==> src/rtl/line_follow_ctrl_if.sv <==
// Command/sensor inputs and motor/status outputs of the line follower.
// The controller is the slave; whoever drives sens/en is the master.
interface line_follow_ctrl_if #(
  parameter int NSENS  = 5,
  parameter int DUTY_W = 14,
  parameter int CNT_W  = 3
);
  logic              en;
  logic              rev_req;
  logic [CNT_W-1:0]  target;
  logic [NSENS-1:0]  sens;
  logic [DUTY_W-1:0] duty_l;
  logic [DUTY_W-1:0] duty_r;
  logic              in1;
  logic              in2;
  logic              in3;
  logic              in4;
  logic [CNT_W-1:0]  count;
  logic              done;
  logic              lost;
  logic [2:0]        state;

  modport master (
    output en, rev_req, target, sens,
    input  duty_l, duty_r,
    input  in1, in2, in3, in4,
    input  count, done, lost, state
  );

  modport slave (
    input  en, rev_req, target, sens,
    output duty_l, duty_r,
    output in1, in2, in3, in4,
    output count, done, lost, state
  );
endinterface

==> src/rtl/line_follow_ctrl.sv <==
// Line-following robot controller: steering, debounced intersection
// counting, lost-line search and 180-degree turn, all outputs registered.
module line_follow_ctrl #(
  parameter int NSENS   = 5,
  parameter int DUTY_W  = 14,
  parameter int CNT_W   = 3,
  parameter int DEB_CYC = 16,
  parameter int BASE    = 'h1400,
  parameter int STEP    = 'h0400,
  parameter int LOST_TO = 1024
) (
  input  logic              clk,
  input  logic              rst,
  line_follow_ctrl_if.slave bus
);
  localparam logic [2:0] S_IDLE    = 3'd0;
  localparam logic [2:0] S_FOLLOW  = 3'd1;
  localparam logic [2:0] S_CROSS   = 3'd2;
  localparam logic [2:0] S_SEARCH  = 3'd3;
  localparam logic [2:0] S_REVERSE = 3'd4;
  localparam logic [2:0] S_STOP    = 3'd5;

  localparam int MID  = NSENS / 2;
  localparam int DW   = $clog2(DEB_CYC + 1);
  localparam int TW   = (LOST_TO > 2) ? $clog2(LOST_TO) : 1;
  localparam int DMAX = (1 << DUTY_W) - 1;

  localparam logic [DW-1:0] DEB  = DW'(DEB_CYC);
  localparam logic [TW-1:0] TLIM = TW'(LOST_TO - 1);

  function automatic int pop(
    input logic [NSENS-1:0] v,
    input int               lo,
    input int               hi
  );
    int n;
    n = 0;
    for (int i = lo; i <= hi; i++) n += int'(v[i]);
    return n;
  endfunction

  function automatic logic [DUTY_W-1:0] sat(input int v);
    if (v < 0) return '0;
    if (v > DMAX) return DUTY_W'(DMAX);
    return DUTY_W'(v);
  endfunction

  logic [NSENS-1:0]  s_q;
  logic [2:0]        st;
  logic [2:0]        st_n;
  logic [DW-1:0]     one_cnt;
  logic [DW-1:0]     one_n;
  logic [DW-1:0]     nz_cnt;
  logic [DW-1:0]     nz_n;
  logic [TW-1:0]     tmr;
  logic [TW-1:0]     tmr_n;
  logic              last_dir;
  logic              last_n;
  logic              rev_ph;
  logic              rev_ph_n;
  logic [CNT_W-1:0]  cnt_n;
  logic              done_n;
  logic              lost_n;
  logic [DUTY_W-1:0] dl_n;
  logic [DUTY_W-1:0] dr_n;
  logic [3:0]        dir_n;
  logic              all1;
  logic              any1;
  int                err;

  assign all1      = &s_q;
  assign any1      = |s_q;
  assign bus.state = st;

  always_comb begin
    err = pop(s_q, MID + 1, NSENS - 1) - pop(s_q, 0, MID - 1);
  end

  // Run-length counters saturate so a long run keeps reporting "reached".
  always_comb begin
    one_n = '0;
    nz_n  = '0;
    if (all1) begin
      one_n = (one_cnt == DEB) ? DEB : one_cnt + DW'(1);
    end else begin
      nz_n = (nz_cnt == DEB) ? DEB : nz_cnt + DW'(1);
    end
  end

  always_comb begin
    st_n     = st;
    cnt_n    = bus.count;
    done_n   = bus.done;
    lost_n   = bus.lost;
    tmr_n    = tmr;
    last_n   = last_dir;
    rev_ph_n = rev_ph;
    if (st == S_FOLLOW && err != 0) last_n = (err > 0);
    if (!bus.en) begin
      st_n = S_IDLE;
    end else begin
      unique case (st)
        S_IDLE: begin
          st_n   = S_FOLLOW;
          cnt_n  = '0;
          done_n = 1'b0;
          lost_n = 1'b0;
        end
        S_FOLLOW: begin
          if (one_n == DEB) begin
            cnt_n = bus.count + 1'b1;
            if (bus.target != '0 &&
                cnt_n == bus.target) begin
              st_n   = S_STOP;
              done_n = 1'b1;
            end else begin
              st_n = S_CROSS;
            end
          end else if (bus.rev_req) begin
            st_n     = S_REVERSE;
            rev_ph_n = 1'b0;
          end else if (!any1) begin
            st_n  = S_SEARCH;
            tmr_n = '0;
          end
        end
        S_CROSS: begin
          if (nz_n == DEB) st_n = S_FOLLOW;
        end
        S_SEARCH: begin
          if (any1) begin
            st_n = S_FOLLOW;
          end else if (tmr == TLIM) begin
            st_n   = S_STOP;
            lost_n = 1'b1;
          end else begin
            tmr_n = tmr + TW'(1);
          end
        end
        S_REVERSE: begin
          // First leave the line with the centre sensor, then reacquire it.
          if (!rev_ph) begin
            if (!s_q[MID]) rev_ph_n = 1'b1;
          end else if (s_q[MID]) begin
            st_n = S_FOLLOW;
          end
        end
        S_STOP: begin
          st_n = S_STOP;
        end
        default: begin
          st_n = S_IDLE;
        end
      endcase
    end
  end

  always_comb begin
    dl_n  = '0;
    dr_n  = '0;
    dir_n = 4'b0000;
    unique case (st_n)
      S_FOLLOW: begin
        dl_n  = sat(BASE - err * STEP);
        dr_n  = sat(BASE + err * STEP);
        dir_n = 4'b0110;
      end
      S_CROSS: begin
        dl_n  = sat(BASE);
        dr_n  = sat(BASE);
        dir_n = 4'b0110;
      end
      S_SEARCH: begin
        dl_n  = sat(BASE);
        dr_n  = sat(BASE);
        dir_n = last_n ? 4'b0101 : 4'b1010;
      end
      S_REVERSE: begin
        dl_n  = sat(BASE);
        dr_n  = sat(BASE);
        dir_n = 4'b1010;
      end
      default: begin
        dl_n  = '0;
        dr_n  = '0;
        dir_n = 4'b0000;
      end
    endcase
  end

  always_ff @(posedge clk or posedge rst) begin
    if (rst) begin
      s_q        <= '0;
      st         <= S_IDLE;
      one_cnt    <= '0;
      nz_cnt     <= '0;
      tmr        <= '0;
      last_dir   <= 1'b0;
      rev_ph     <= 1'b0;
      bus.count  <= '0;
      bus.done   <= 1'b0;
      bus.lost   <= 1'b0;
      bus.duty_l <= '0;
      bus.duty_r <= '0;
      bus.in1    <= 1'b0;
      bus.in2    <= 1'b0;
      bus.in3    <= 1'b0;
      bus.in4    <= 1'b0;
    end else begin
      s_q        <= bus.sens;
      st         <= st_n;
      one_cnt    <= one_n;
      nz_cnt     <= nz_n;
      tmr        <= tmr_n;
      last_dir   <= last_n;
      rev_ph     <= rev_ph_n;
      bus.count  <= cnt_n;
      bus.done   <= done_n;
      bus.lost   <= lost_n;
      bus.duty_l <= dl_n;
      bus.duty_r <= dr_n;
      bus.in1    <= dir_n[3];
      bus.in2    <= dir_n[2];
      bus.in3    <= dir_n[1];
      bus.in4    <= dir_n[0];
    end
  end
endmodule

==> src/flat_wrapper.sv <==
// flat-port wrapper written by rule: the top's interface ports become plain ports
module line_follow_ctrl_flat 
#(
  parameter int NSENS   = 5,
  parameter int DUTY_W  = 14,
  parameter int CNT_W   = 3,
  parameter int DEB_CYC = 16,
  parameter int BASE    = 'h1400,
  parameter int STEP    = 'h0400,
  parameter int LOST_TO = 1024
)
  (clk, rst, bus_en, bus_rev_req, bus_target, bus_sens, bus_duty_l, bus_duty_r, bus_in1, bus_in2, bus_in3, bus_in4, bus_count, bus_done, bus_lost, bus_state);
  line_follow_ctrl_if #(.NSENS(NSENS), .DUTY_W(DUTY_W), .CNT_W(CNT_W)) bus_i ();
  input  logic clk;
  input  logic rst;
  input wire logic [$bits(bus_i.en)-1:0] bus_en;
  input wire logic [$bits(bus_i.rev_req)-1:0] bus_rev_req;
  input wire logic [$bits(bus_i.target)-1:0] bus_target;
  input wire logic [$bits(bus_i.sens)-1:0] bus_sens;
  output wire logic [$bits(bus_i.duty_l)-1:0] bus_duty_l;
  output wire logic [$bits(bus_i.duty_r)-1:0] bus_duty_r;
  output wire logic [$bits(bus_i.in1)-1:0] bus_in1;
  output wire logic [$bits(bus_i.in2)-1:0] bus_in2;
  output wire logic [$bits(bus_i.in3)-1:0] bus_in3;
  output wire logic [$bits(bus_i.in4)-1:0] bus_in4;
  output wire logic [$bits(bus_i.count)-1:0] bus_count;
  output wire logic [$bits(bus_i.done)-1:0] bus_done;
  output wire logic [$bits(bus_i.lost)-1:0] bus_lost;
  output wire logic [$bits(bus_i.state)-1:0] bus_state;
  assign bus_i.en = bus_en;
  assign bus_i.rev_req = bus_rev_req;
  assign bus_i.target = bus_target;
  assign bus_i.sens = bus_sens;
  assign bus_duty_l = bus_i.duty_l;
  assign bus_duty_r = bus_i.duty_r;
  assign bus_in1 = bus_i.in1;
  assign bus_in2 = bus_i.in2;
  assign bus_in3 = bus_i.in3;
  assign bus_in4 = bus_i.in4;
  assign bus_count = bus_i.count;
  assign bus_done = bus_i.done;
  assign bus_lost = bus_i.lost;
  assign bus_state = bus_i.state;
  line_follow_ctrl #(.NSENS(NSENS), .DUTY_W(DUTY_W), .CNT_W(CNT_W), .DEB_CYC(DEB_CYC), .BASE(BASE), .STEP(STEP), .LOST_TO(LOST_TO)) u_core (.clk(clk), .rst(rst), .bus(bus_i));
endmodule
==> config.mk <==
export PLATFORM = asap7
export DESIGN_NAME = line_follow_ctrl_flat
export DESIGN_NICKNAME = d
export VERILOG_FILES = /design/src/rtl/line_follow_ctrl_if.sv /design/src/rtl/line_follow_ctrl.sv /design/src/flat_wrapper.sv
export SDC_FILE = /design/constraint.sdc
export NUM_CORES = 1
export LEC_CHECK = 0
export BUFFER_PORTS_ARGS = -buffer_cell BUFx2_ASAP7_75t_R
export CORE_MARGIN = 1
export CORE_UTILIZATION = 50
export CORNER = BC
export DETAILED_ROUTE_END_ITERATION = 8
export PLACE_DENSITY = 0.73
export SYNTH_ARGS = -nofsm -noshare
export SYNTH_HDL_FRONTEND = slang
export SYNTH_SLANG_ARGS = --single-unit
==> constraint.sdc <==
# times in ps, capacitances in fF
create_clock -name clk -period 334 [get_ports clk]
set_clock_uncertainty 15 [all_clocks]
set_input_delay 66.8 -clock clk [delete_from_list [all_inputs] [get_ports clk]]
set_output_delay 66.8 -clock clk [all_outputs]
set_load 1 [all_outputs]
[Yosys cells after proc, flatten, opt, wreduce, memory -nomap -nowiden]
Index checks and enable logic that the tools add are counted.
Operators by class
  $add $sub $neg: 9
  eq/ne operators: 24
  reduce and logical (&&, ||, !) cells: 18
  $lt $le $gt $ge: 5
  muxes and demuxes: 57
Operator list (count)
  $mux W14: 8
  $gt A32 B15 Y1 const B: 2
  $lt A32 B1 Y1 const B: 2
  $pmux W14 S2: 2
  $mux W10: 5
  $mux W3: 11
  $add A14 B32 Y32 const A: 1
  $gt A32 B1 Y1 const B: 1
  $reduce_bool A32 Y1: 1
  $sub A14 B32 Y32 const A: 1
  $sub A32 B32 Y32: 1
  $eq A5 B5 Y1 const B: 4
  $mux W5: 4
  $pmux W10 S2: 1
  $mux W1: 19
  $pmux W3 S6: 1
  $ne A2 B2 Y1 const B: 8
  $eq A3 B2 Y1 const B: 4
  $pmux W4 S3: 1
  $reduce_and A4 Y1: 3
  $add A10 B1 Y10 const B: 1
  $add A5 B1 Y5 const B: 2
  $eq A10 B10 Y1 const B: 1
  $eq A3 B3 Y1 const B: 3
  18 further kinds: 26
Storage, ports and cells
  register bits: 67
  input port bits: 12

[Depth between registers and ports, before layout]
Gate-level depths: netlist of run 1.
  depth after elaboration: 14
  depth in mapped cells: 11
  depth with buffers taken out: 11

[Worst setup path after synthesis of run 1]
OpenSTA, ideal clock, no wires.
  path type: register to register
  start point: reg u_core.s_q[0]
  end point: reg u_core.bus.in3 (netlist name)
  arrival: 259.1 ps
  setup slack: 54.2 ps
  cell stages (with the launch flop): 12
  period minus slack after synthesis: 279.8 ps
  buffers on the path: 1
  cells stage by stage: DFFASRHQNx1 > XNOR2x2 > INVx1 > AND2x2 > FAx1 > INVx1 > AO21x1 > NAND2x1 > OAI21x1 > AO32x1 > BUFx6f > OR3x2
On the way
  longest elaborated chain between the ends: 9
  elaborated cells between the ends (all ways): 26
Ends and longest elaborated chain
  start, declared: line line_follow_ctrl.sv:48  | logic [NSENS-1:0] s_q;
  start signal, assigned: line line_follow_ctrl.sv:210  | s_q <= bus.sens;
  branches (longest 8 deep; another with $sub A32 B32 Y32)
  $pmux W4 S3 *: line line_follow_ctrl.sv:162  | unique case (st_n)
  net u_core.dir_n[1]: line line_follow_ctrl.sv:66  | logic [3:0] dir_n;
Mark *: on every way through the listed nets, which the timed path passes.
A chain may end at the register's enable or synchronous reset.

[Worst setup path in the final report of run 1]
  start point: reg u_core.s_q[0]
  end point: reg u_core.bus.in2 (netlist name)
On the way
  elaborated cells between the ends (all ways): 26
RTL lines
  $add A1 B1 Y2 *: line line_follow_ctrl.sv:38  | for (int i = lo; i <= hi; i++) n += int'(v[i]);
  $sub A32 B32 Y32 *: line line_follow_ctrl.sv:76  | err = pop(s_q, MID + 1, NSENS - 1) - pop(s_q, 0, MID - 1);
  branches (longest 2 deep; another with $gt A32 B1 Y1)
  $mux W1 *: line line_follow_ctrl.sv:98  | if (st == S_FOLLOW && err != 0) last_n = (err > 0);
  net u_core.last_n: line line_follow_ctrl.sv:58  | logic last_n;
  $mux W4 *: line line_follow_ctrl.sv:176  | dir_n = last_n ? 4'b0101 : 4'b1010;
  $pmux W4 S3 *: line line_follow_ctrl.sv:162
  net u_core.dir_n[2]: line line_follow_ctrl.sv:66
Marked as above.

==> flow_metrics.env, run 1 <==
export IMPL_synth_avg_cell_area_um2=0.1393
export IMPL_dr_total_vias=2401
export IMPL_arrival_ps=298
export IMPL_viasPerCell=6.018
export IMPL_io_buffers=29
export IMPL_io_pins=52
export IMPL_post_route_period_util_pct=85.39
export IMPL_die_y_um=10.59
export IMPL_cts_made_buffers=5
export IMPL_drc=0
export IMPL_syn_area_um2=36.92
export IMPL_setup_ws_ps=48.80
export IMPL_post_drt_wl_per_cell_um=1.446
export IMPL_insertedDiodeCount=0
export IMPL_instances_no_fill=399
export IMPL_synth_compound_area_share_pct=13.39
export IMPL_dp_cells=391
export IMPL_ir_drop_v=0.003449
export IMPL_initial_utilization_pct=51.70
export IMPL_die_x_um=10.59
export IMPL_hold_violations=0
export IMPL_synth_xor_area_share_pct=4.779
export IMPL_ys_seq_elements=44
export IMPL_clk_pin_slew_worst_paths_ps=31
export IMPL_grt_use_total_pct=6.521
export IMPL_die_area_um2=112.2
export IMPL_final_setup_tns_ps=0
export IMPL_p_leak_nw=20.66
export IMPL_cts_resized=0
export IMPL_final_fill_count=406
export IMPL_drtIter0Drc=53
export IMPL_clockBufferDepth=2
export IMPL_max_cap_viol_count=0
export IMPL_clk_latency_ps=41
export IMPL_synthSimpleGateAreaFrac_pct=24.96
export IMPL_synth_comb_area_leader="simple AND/OR/NAND/NOR gates"
export IMPL_setup_violations=0
export IMPL_min_path_type="in2reg"
export IMPL_grt_max_degree=45
export IMPL_pre_cts_slack_ps=55.90
export IMPL_firstDrtPassIters=3
export IMPL_syn2layout_area_growth_pct=14.57
export IMPL_relSlewSlack_pct=69.12
export IMPL_core_area_um2=71.41
export IMPL_powerDensity_nw_per_um2=11560
export IMPL_grt_setup_unrepaired="false"
export IMPL_ys_seq_area_share_pct=45.18
export IMPL_routed_wl_um=577
export IMPL_place_gp_congestion=0.5319
export IMPL_h_tree_depth=2
export IMPL_drive_above_1_share_pct=26.71
export IMPL_cts_tree="done"
export IMPL_cts_root_buffer="BUFx2"
export IMPL_worstSetupPathType="reg2reg"
export IMPL_slew_viol_final=0
export IMPL_tightest_slew_ps=98.83
export IMPL_yosysWarnings=1
export IMPL_antenna_left=0
export IMPL_start_kind="register"
export IMPL_grt_pass1_vias=2260
export IMPL_postSynthCellCount=265
export IMPL_end_kind="register"
export IMPL_cts_sinks=44
export IMPL_cts_hold_buffers_added=0
export IMPL_grt_pass1_wl_um=963
export IMPL_layout_nets=349
export IMPL_rows=31
export IMPL_ys_types=36
export IMPL_fmax_ghz=3.506
export IMPL_overflow=0
export IMPL_path_max_fanout=5
export IMPL_cts_setup_buffers=0
export IMPL_min_period_ps=285.2
export IMPL_dp_hpwl_um=453
export IMPL_required_ps=347
export IMPL_power_mw=0.4889
export IMPL_outcome="finished clean"
export IMPL_holdWs_ps=6.114
export IMPL_synth_adder_area_share_pct=0.5529
-- report_power, final --
part,internal [mW],switching (mW)
clock network,0.0637,0.0660
logic,0.0751,0.0659
registers,0.188,0.0305
total,0.327,0.162
-- critical path: stages, from the launching register on --
cell	delay, ps
DFFASRHQNx1	57
XNOR2x2	32
INVx1	6
AND2x2	16
FAx1	49
INVx1	10
AO21x1	21
NAND2x1	12
OAI21x1	11
INVx1	10
AND3x1	21
OR3x1	12
-- path summary, 6_finish.rpt --
path,start,to,slack (ps),cells after the start
worst min register to register,u_core.tmr[2]$_DFFE_PP0P_,u_core.tmr[2]$_DFFE_PP0P_,31,1
worst max register to register,u_core.s_q[0]$_DFF_PP0_,u_core.bus.in2$_DFF_PP0_,49,11
worst max-delay path,u_core.s_q[0]$_DFF_PP0_,u_core.bus.in2$_DFF_PP0_,49,11
worst min-delay path,bus_sens[2],u_core.s_q[2]$_DFF_PP0_,6,1
min in group asynchronous,rst,u_core.nz_cnt[2]$_DFF_PP0_,35,3
max in group asynchronous,rst,u_core.bus.in1$_DFF_PP0_,241,3
-- registers in the layout, indices dropped and copies added (netlist names) --
register	flops
u_core.bus.in2	1
u_core.bus.duty_r	3
u_core.bus.duty_l	2
u_core.bus.lost	1
u_core.bus.in4	1
u_core.s_q	5
u_core.tmr	10
u_core.bus.count	3
u_core.bus.in3	1
u_core.rev_ph	1
u_core.bus.state	3
u_core.bus.in1	1
u_core.one_cnt	5
u_core.last_dir	1
u_core.bus.done	1
u_core.nz_cnt	5
-- cell families (layout without fill, tap and decap cells) --
family	Yosys count	count (layout)
AOI/OAI and AO/OA	46	46
and+or+nand+nor	95	95
buffers and inverters	66	74
other	2	66
DFF	44	44
xor gates and xnor gates	11	11
adders and majority gates	1	1
-- layer usage --
| metal | track usage [%] | vias to the layer above | routed length, um |
|---|---|---|---|
| M7 | 0 | - | 0 |
| M6 | 0 | 0 | 0 |
| M5 | 2.303 | 0 | 25 |
| M4 | 2.322 | 25 | 52 |
| M3 | 13.15 | 115 | 281 |
| M2 | 14.20 | 1319 | 217 |
| M1 | - | 942 | - |
-- through the flow --
stage               util [%]  area [um^2]
finish                 59.23        42.30
detailed placement     57.92        41.36
global placement       57.92        41.36
CTS                    59.23        42.30
global route           59.23        42.30
floorplan                  -        39.72
-- final cells by class --
class	instances	area (um^2)	share of cell area (%)
flip-flops and latches	44	16.68	39.43
multi-input cells	153	16.13	38.12
tie cells	66	2.887	6.825
repair buffers	31	2.289	5.412
well taps	62	1.808	4.274
inverters	35	1.575	3.723
clock buffers	7	0.8311	1.965
clock inverters	1	0.1021	0.2413
-- cell usage after synthesis (all sizes together) --
cell / instances / area share (%)
AOI21: 1 / 0.32
OA21: 9 / 2.5
NOR3: 3 / 1.3
OAI21: 8 / 2.5
AND2: 17 / 4.0
TIEHI: 1 / 0.12
OA211: 3 / 0.95
AO22: 4 / 1.4
INV: 35 / 4.3
AND3: 16 / 3.8
OR4: 6 / 1.7
OR2: 3 / 0.71
NAND3: 2 / 0.87
NAND2: 8 / 1.9
AO21: 16 / 3.8
FA: 1 / 0.55
DFFASRHQN: 44 / 45
TIELO: 1 / 0.12
AND4: 7 / 1.9
OR3: 10 / 2.5
AO221: 1 / 0.39
OR5: 3 / 0.95
AND5: 5 / 1.6
OAI22: 1 / 0.39
XOR2: 4 / 1.7
XNOR2: 7 / 3.0
NOR2: 15 / 3.7
AO32: 2 / 0.63
AOI211: 1 / 0.47
BUF: 31 / 6.6
-- layout by cell type, fill, tap and decap left out, types with 4 or more instances in the layout --
cell | netlist | layout
INVx1 | 32 | 32
OAI21x1 | 8 | 8
AO21x1 | 16 | 16
NAND2x1 | 8 | 8
BUFx2 | 26 | 34
OR4x1 | 5 | 5
XOR2x2 | 4 | 4
AO22x1 | 4 | 4
AND3x1 | 16 | 16
DFFASRHQNx1 | 44 | 44
AND5x1 | 5 | 5
TIELOx1 | 1 | 22
TIEHIx1 | 1 | 44
NOR2x1 | 14 | 14
OA21x2 | 9 | 9
AND2x2 | 17 | 17
XNOR2x2 | 7 | 7
AND4x1 | 7 | 7
OR3x1 | 7 | 7
No activity file was read; power rests on OpenSTA's default activity.
==> run 2, diff against run 1 <==
--- a/config.mk
+++ b/config.mk
@@ -10,7 +10,7 @@
 export CORE_UTILIZATION = 50
 export CORNER = BC
 export DETAILED_ROUTE_END_ITERATION = 8
-export PLACE_DENSITY = 0.73
+export PLACE_DENSITY = 0.76
 export SYNTH_ARGS = -nofsm -noshare
 export SYNTH_HDL_FRONTEND = slang
 export SYNTH_SLANG_ARGS = --single-unit
==> constraint.sdc (replaced) <==
# times in ps, capacitances in fF
create_clock -name clk -period 240 [get_ports clk]
set_clock_uncertainty 15 [all_clocks]
set_input_delay 48 -clock clk [delete_from_list [all_inputs] [get_ports clk]]
set_output_delay 48 -clock clk [all_outputs]
set_load 1 [all_outputs]
==> run 2 against run 1 <==
Compared with the run above: the flow now finishes with violations (setup timing); via count rose by 11%; global-route usage grew 0.96 points; clock power grew 18%; sequential power rose by 30%; critical endpoint unchanged; largest cell class unchanged; largest power group unchanged.
==> flow_metrics.env, run 2 (synthesis gave the netlist of run 1 again) <==
export IMPL_powerDensity_nw_per_um2=14940
export IMPL_syn2layout_area_growth_pct=28.32
export IMPL_grt_setup_unrepaired="true"
export IMPL_crit_buf_inv=3
export IMPL_m4_usage_pct=2.467
export IMPL_top_usage_layer="M2"
export IMPL_cts_sinks=44
export IMPL_setup_ws_ps=-18.12
export IMPL_instances_no_fill=455
export IMPL_wl_m3_um=335
export IMPL_final_fill_count=403
export IMPL_die_y_um=10.59
export IMPL_fin_util_pct=66.33
export IMPL_cpMostUsedCell="INVx1"
export IMPL_mostFrequentLayoutCell="BUFx3"
export IMPL_h_tree_depth=2
export IMPL_antenna_left=0
export IMPL_initial_utilization_pct=51.70
export IMPL_p_leak_nw=25.90
export IMPL_path_cells="XNOR2x2 -> INVx1 -> AND2x2 -> FAx1 -> INVx1 -> AO21x1 -> NAND2x1 -> OAI21x1 -> INVx1 -> AND3x1 -> OR3x1"
export IMPL_dp_cells=435
export IMPL_post_route_period_util_pct=107.6
export IMPL_grt_use_total_pct=7.478
export IMPL_critPathSlowestCell="DFFASRHQNx1"
export IMPL_tightest_slew_ps=99.70
export IMPL_min_period_ps=258.1
export IMPL_relSlewSlack_pct=68.84
export IMPL_core_area_um2=71.41
export IMPL_io_pins=52
export IMPL_required_ps=252
export IMPL_clockBufferDepth=2
export IMPL_grt_max_degree=45
export IMPL_pre_cts_slack_ps=-14.35
export IMPL_m4_length_um=55
export IMPL_arrival_ps=270
export IMPL_routed_wl_um=654
export IMPL_rows=31
export IMPL_max_cap_viol_count=0
export IMPL_cpPeakStageDelay_ps=49
export IMPL_worstSetupPathType="reg2reg"
export IMPL_stdcell_area_um2=47.37
export IMPL_start_kind="register"
export IMPL_firstDrtPassIters=4
export IMPL_dp_hpwl_um=514.7
export IMPL_layout_nets=405
export IMPL_clk_pin_slew_worst_paths_ps=29
export IMPL_dpl_cell_area_um2=45.71
export IMPL_clk_latency_ps=40
export IMPL_power_mw=0.7079
export IMPL_crit_family="simple AND/OR/NAND/NOR gates"
export IMPL_die_area_um2=112.2
export IMPL_fmax_ghz=3.874
export IMPL_cts_made_buffers=5
export IMPL_hold_violations=0
export IMPL_overflow=0
export IMPL_violations="setup timing"
export IMPL_drc=0
export IMPL_largest_reg_flops=10
export IMPL_grt_pass1_wl_um=1094
export IMPL_use_m3_pct=15.39
export IMPL_cts_root_buffer="BUFx2"
export IMPL_end_kind="register"
export IMPL_place_gp_congestion=0.5560
export IMPL_ir_drop_v=0.004017
export IMPL_layout_common_cells="BUFx3, BUFx2, DFFASRHQNx1, TIEHIx1, INVx1"
export IMPL_top_register="u_core.tmr"
export IMPL_dr_total_vias=2662
export IMPL_wl_m2_um=238
export IMPL_die_x_um=10.59
export IMPL_post_drt_wl_per_cell_um=1.437
export IMPL_setup_violations=12
export IMPL_drive_above_1_share_pct=38.17
export IMPL_drtIter0Drc=66
export IMPL_grt_pass1_vias=2541
export IMPL_viasPerCell=5.851
export IMPL_min_path_type="in2reg"
export IMPL_io_buffers=29
export IMPL_insertedDiodeCount=0
export IMPL_cts_tree="done"
export IMPL_m2_usage_pct=16.39
export IMPL_path_max_fanout=2
export IMPL_outcome="finished, violations left"
export IMPL_slew_viol_final=0
run 2: cell types whose count changed in the layout (fill, tap and decap cells not counted), sizes merged:
cell / previous run / this run
BUF: 38 / 94
run 2: routing by layer:
layer	share of wire (%)	vias to the layer above
M6	0	0
M2	36	1455
M7	0	-
M3	51	125
M5	3.8	0
M4	8.4	30
M1	-	1052
run 2: cell type report:
type	instances	area [um^2]	area share, %
Timing Repair Buffer	87	7.100	14.99
Inverter	35	1.575	3.324
Tie cell	66	2.887	6.094
Multi-Input combinational cell	153	16.58	35.00
Clock buffer	7	0.6707	1.416
Clock inverter	1	0.07290	0.1539
Tap cell	62	1.808	3.817
Sequential cell	44	16.68	35.21
run 2: path summary, 6_finish.rpt:
kind | startpoint | end | slack (ps) | depth (start not counted)
max | u_core.s_q[0]$_DFF_PP0_ | u_core.bus.in2$_DFF_PP0_ | -18 | 11
max in group asynchronous | rst | u_core.bus.in2$_DFF_PP0_ | 164 | 3
max reg2reg | u_core.s_q[0]$_DFF_PP0_ | u_core.bus.in2$_DFF_PP0_ | -18 | 11
min in group asynchronous | rst | u_core.s_q[2]$_DFF_PP0_ | 17 | 3
min reg2reg | u_core.bus.done$_DFFE_PP0P_ | u_core.bus.done$_DFFE_PP0P_ | 32 | 3
min | bus_sens[2] | u_core.s_q[2]$_DFF_PP0_ | 12 | 3
run 2: power breakdown:
group          total [mW]  internal [mW]  switching, mW
combinational       0.270          0.144          0.125
sequential          0.284          0.261         0.0230
clock               0.154         0.0642         0.0900
total               0.708          0.470          0.238
run 2: worst register-to-register path: cells and delay by family, from the launching register on:
kind / cells / stage delay (ps)
compound gates: 2 / 30
xor+xnor: 1 / 29
fa+ha+maj: 1 / 37
buf+inv: 3 / 25
flops: 1 / 49
simple gates: 4 / 60
run 2: metrics by stage:
step	hold slack, ps	setup TNS, ps
2_1_floorplan	23.03	-112.2
5_1_grt	9.682	-189.3
3_5_place_dp	29.99	-78.09
3_3_place_gp	30.48	-46.69
4_1_cts	0.04924	-118.5
6_report	12.29	-115.7
run 2: what timing repair did:
action	CTS	global route
setup endpoints to repair	13	13
pin swaps	6	2
endpoints found under the hold margin	5	2
setup buffers	1	1
gates resized for setup	1	0
hold buffers	8	2
==> run 3, diff against run 2 <==
==> constraint.sdc (replaced) <==
# times in ps, capacitances in fF
create_clock -name clk -period 240 [get_ports clk]
set_clock_uncertainty 15 [all_clocks]
set_input_delay 0 -clock clk [delete_from_list [all_inputs] [get_ports clk]]
set_output_delay 0 -clock clk [all_outputs]
set_load 1 [all_outputs]
==> run 3 against run 2 <==
Compared with the run above: the flow still finishes with violations (setup timing); die area did not move; first-iteration DRC count decreased by 24%; sequential power barely moved; total power grew 0.99%; final area grew 4.2%; hold slack worse by 9.8 ps; clock power down 5%; wire length up 6.6%; via count is 5.8% higher; global-route usage up 0.61 points.
==> flow_metrics.env, run 3 (synthesis gave the netlist of run 1 again) <==
export IMPL_seq_power_share_pct=39.7
export IMPL_p_leak_nw=27.08
export IMPL_post_drt_wl_per_cell_um=1.446
export IMPL_core_area_um2=71.41
export IMPL_critPathSlowestCell="DFFASRHQNx1"
export IMPL_worstHoldStart="bus_sens[1]"
export IMPL_relSlewSlack_pct=67.95
export IMPL_start_kind="register"
export IMPL_io_pins=52
export IMPL_overflow=0
export IMPL_p_int_mw=0.4770
export IMPL_clk_latency_ps=40
export IMPL_ir_drop_v=0.003387
export IMPL_die_x_um=10.59
export IMPL_seqCellArea_um2=16.68
export IMPL_antenna_left=0
export IMPL_max_cap_viol_count=0
export IMPL_worstSetupPathType="reg2reg"
export IMPL_drive_above_1_share_pct=42.14
export IMPL_powerDensity_nw_per_um2=14490
export IMPL_cts_root_buffer="BUFx2"
export IMPL_slew_viol_final=0
export IMPL_drc=0
export IMPL_path_max_fanout=2
export IMPL_final_setup_tns_ps=-105.7
export IMPL_switching_share_pct=33.27
export IMPL_viasPerCell=5.842
export IMPL_clockBufferDepth=2
export IMPL_tightest_slew_ps=102.6
export IMPL_dr_total_vias=2816
export IMPL_grt_max_degree=45
export IMPL_mostFrequentLayoutCell="BUFx2"
export IMPL_initial_utilization_pct=51.70
export IMPL_wl_m3_um=367
export IMPL_post_route_period_util_pct=107.2
export IMPL_clk_pin_slew_worst_paths_ps=28
export IMPL_violations="setup timing"
export IMPL_hold_violations=0
export IMPL_drtIter0Drc=50
export IMPL_io_buffers=29
export IMPL_outcome="finished, violations left"
export IMPL_required_ps=252
export IMPL_largest_reg_flops=10
export IMPL_setup_violations=11
export IMPL_min_period_ps=257.3
export IMPL_cts_made_buffers=5
export IMPL_insertedDiodeCount=0
export IMPL_layout_common_cells="BUFx2, BUFx3, DFFASRHQNx1, TIEHIx1, INVx1"
export IMPL_cpPeakStageDelay_ps=48
export IMPL_ff2ff_setup_slack_ps=-17
export IMPL_layout_nets=433
export IMPL_cpMostUsedCell="INVx1"
export IMPL_setup_ws_ps=-17.26
export IMPL_end_kind="register"
export IMPL_rr_startpoint="u_core.s_q[0]$_DFF_PP0_"
export IMPL_clkPwrFrac_pct=20.5
export IMPL_firstDrtPassIters=3
export IMPL_die_area_um2=112.2
export IMPL_grt_pass1_vias=2735
export IMPL_fmax_ghz=3.887
export IMPL_syn2layout_area_growth_pct=33.65
export IMPL_power_mw=0.7149
export IMPL_worstHoldEndpoint="u_core.s_q[1]$_DFF_PP0_"
export IMPL_grt_use_total_pct=8.087
export IMPL_grt_setup_unrepaired="true"
export IMPL_multiInputGateArea_um2=16.58
export IMPL_dp_hpwl_um=526.7
export IMPL_top_register="u_core.tmr"
export IMPL_min_path_type="in2reg"
export IMPL_h_tree_depth=2
export IMPL_wl_m2_um=242
export IMPL_rr_worst_depth=11
export IMPL_power_switching_mw=0.2379
export IMPL_place_gp_congestion=0.5452
export IMPL_grt_pass1_wl_um=1182
export IMPL_arrival_ps=269
export IMPL_path_cells="XNOR2x2 -> INVx1 -> AND2x2 -> FAx1 -> INVx1 -> AO21x1 -> NAND2x1 -> OAI21x1 -> INVx1 -> AND3x1 -> OR3x1"
export IMPL_rows=31
export IMPL_cts_sinks=44
export IMPL_comb_power_share_pct=39.8
export IMPL_regToRegEndpoint="u_core.bus.in2$_DFF_PP0_"
export IMPL_cts_tree="done"
export IMPL_routed_wl_um=697
export IMPL_die_y_um=10.59
export IMPL_final_fill_count=396
export IMPL_holdPathStages=6
export IMPL_m4_length_um=59
==> run 3: cell types whose count changed in the layout (fill, tap and decap cells not counted), sizes merged <==
cell,change
BUF,+28
INV,-1
==> run 3: per-stage QoR <==
| step | hold WS, ps | setup WS (ps) | utilization [%] | instance area, um^2 | std cells |
|---|---|---|---|---|---|
| 2_1_floorplan | -24.97 | -38.44 | - | 40.17 | 329 |
| 3_3_place_gp | -13.86 | -8.081 | 63.64 | 45.45 | 432 |
| 3_5_place_dp | -13.86 | -13.69 | 63.64 | 45.45 | 432 |
| 4_1_cts | 0.1914 | -16.18 | 68.84 | 49.16 | 480 |
| 5_1_grt | 1.162 | -24.89 | 69.09 | 49.34 | 482 |
| 6_report | 2.508 | -17.26 | 69.09 | 49.34 | 482 |
==> run 3: worst max-delay path, delay by kind of cell (launching register included) <==
family          cells  cell delay, ps
compound gates      2              30
xor+xnor            1              29
fa+ha+maj           1              36
buf+inv             3              25
flops               1              48
simple gates        4              61
==> run 3: final cells by class <==
cell class                 instances  area share (%)
sequential                        44           33.81
multi-input combinational        153           33.60
timing repair buffer             115           18.53
tie                               66           5.851
tap                               62           3.664
inverter                          35           3.191
clock buffer                       7           1.359
==> run 3: worst max-delay path by stage <==
stage,start,endpoint,slack [ps],cells past startpoint
after floorplan,u_core.s_q[1]$_DFF_PP0_,u_core.bus.in3$_DFF_PP0_,-38,11
after detailed placement,u_core.s_q[1]$_DFF_PP0_,u_core.bus.in2$_DFF_PP0_,-14,11
after CTS,u_core.s_q[0]$_DFF_PP0_,u_core.bus.in2$_DFF_PP0_,-16,11
after global routing,u_core.s_q[1]$_DFF_PP0_,u_core.bus.in2$_DFF_PP0_,-25,11
final,u_core.s_q[0]$_DFF_PP0_,u_core.bus.in2$_DFF_PP0_,-17,11
after global placement,u_core.s_q[1]$_DFF_PP0_,u_core.bus.in2$_DFF_PP0_,-8,11
==> run 3: power by group through the flow <==
| stage | Sequential (mW) | Clock (mW) | Combinational, mW |
|---|---|---|---|
| 5_1_grt | 0.287 | 0.155 | 0.297 |
| 2_1_floorplan | 0.302 | 0 | 0.187 |
| 3_3_place_gp | 0.290 | 0 | 0.255 |
| 4_1_cts | 0.284 | 0.149 | 0.277 |
| 6_report | 0.284 | 0.146 | 0.284 |
| 3_5_place_dp | 0.291 | 0 | 0.259 |
==> run 3: what timing repair did <==
action,in CTS,in global routing
setup endpoints to repair,14,13
pin swaps,8,2
hold endpoints to repair,66,0
gates resized for setup,1,0
hold buffers,38,0
cloned,0,0
setup buffers,3,2
==> run 3: routing by layer <==
metal,share of wire [%],track usage (%)
M5,3.9,2.718
M3,53,17.97
M7,0,0
M2,35,16.34
M6,0,0
M4,8.5,2.213
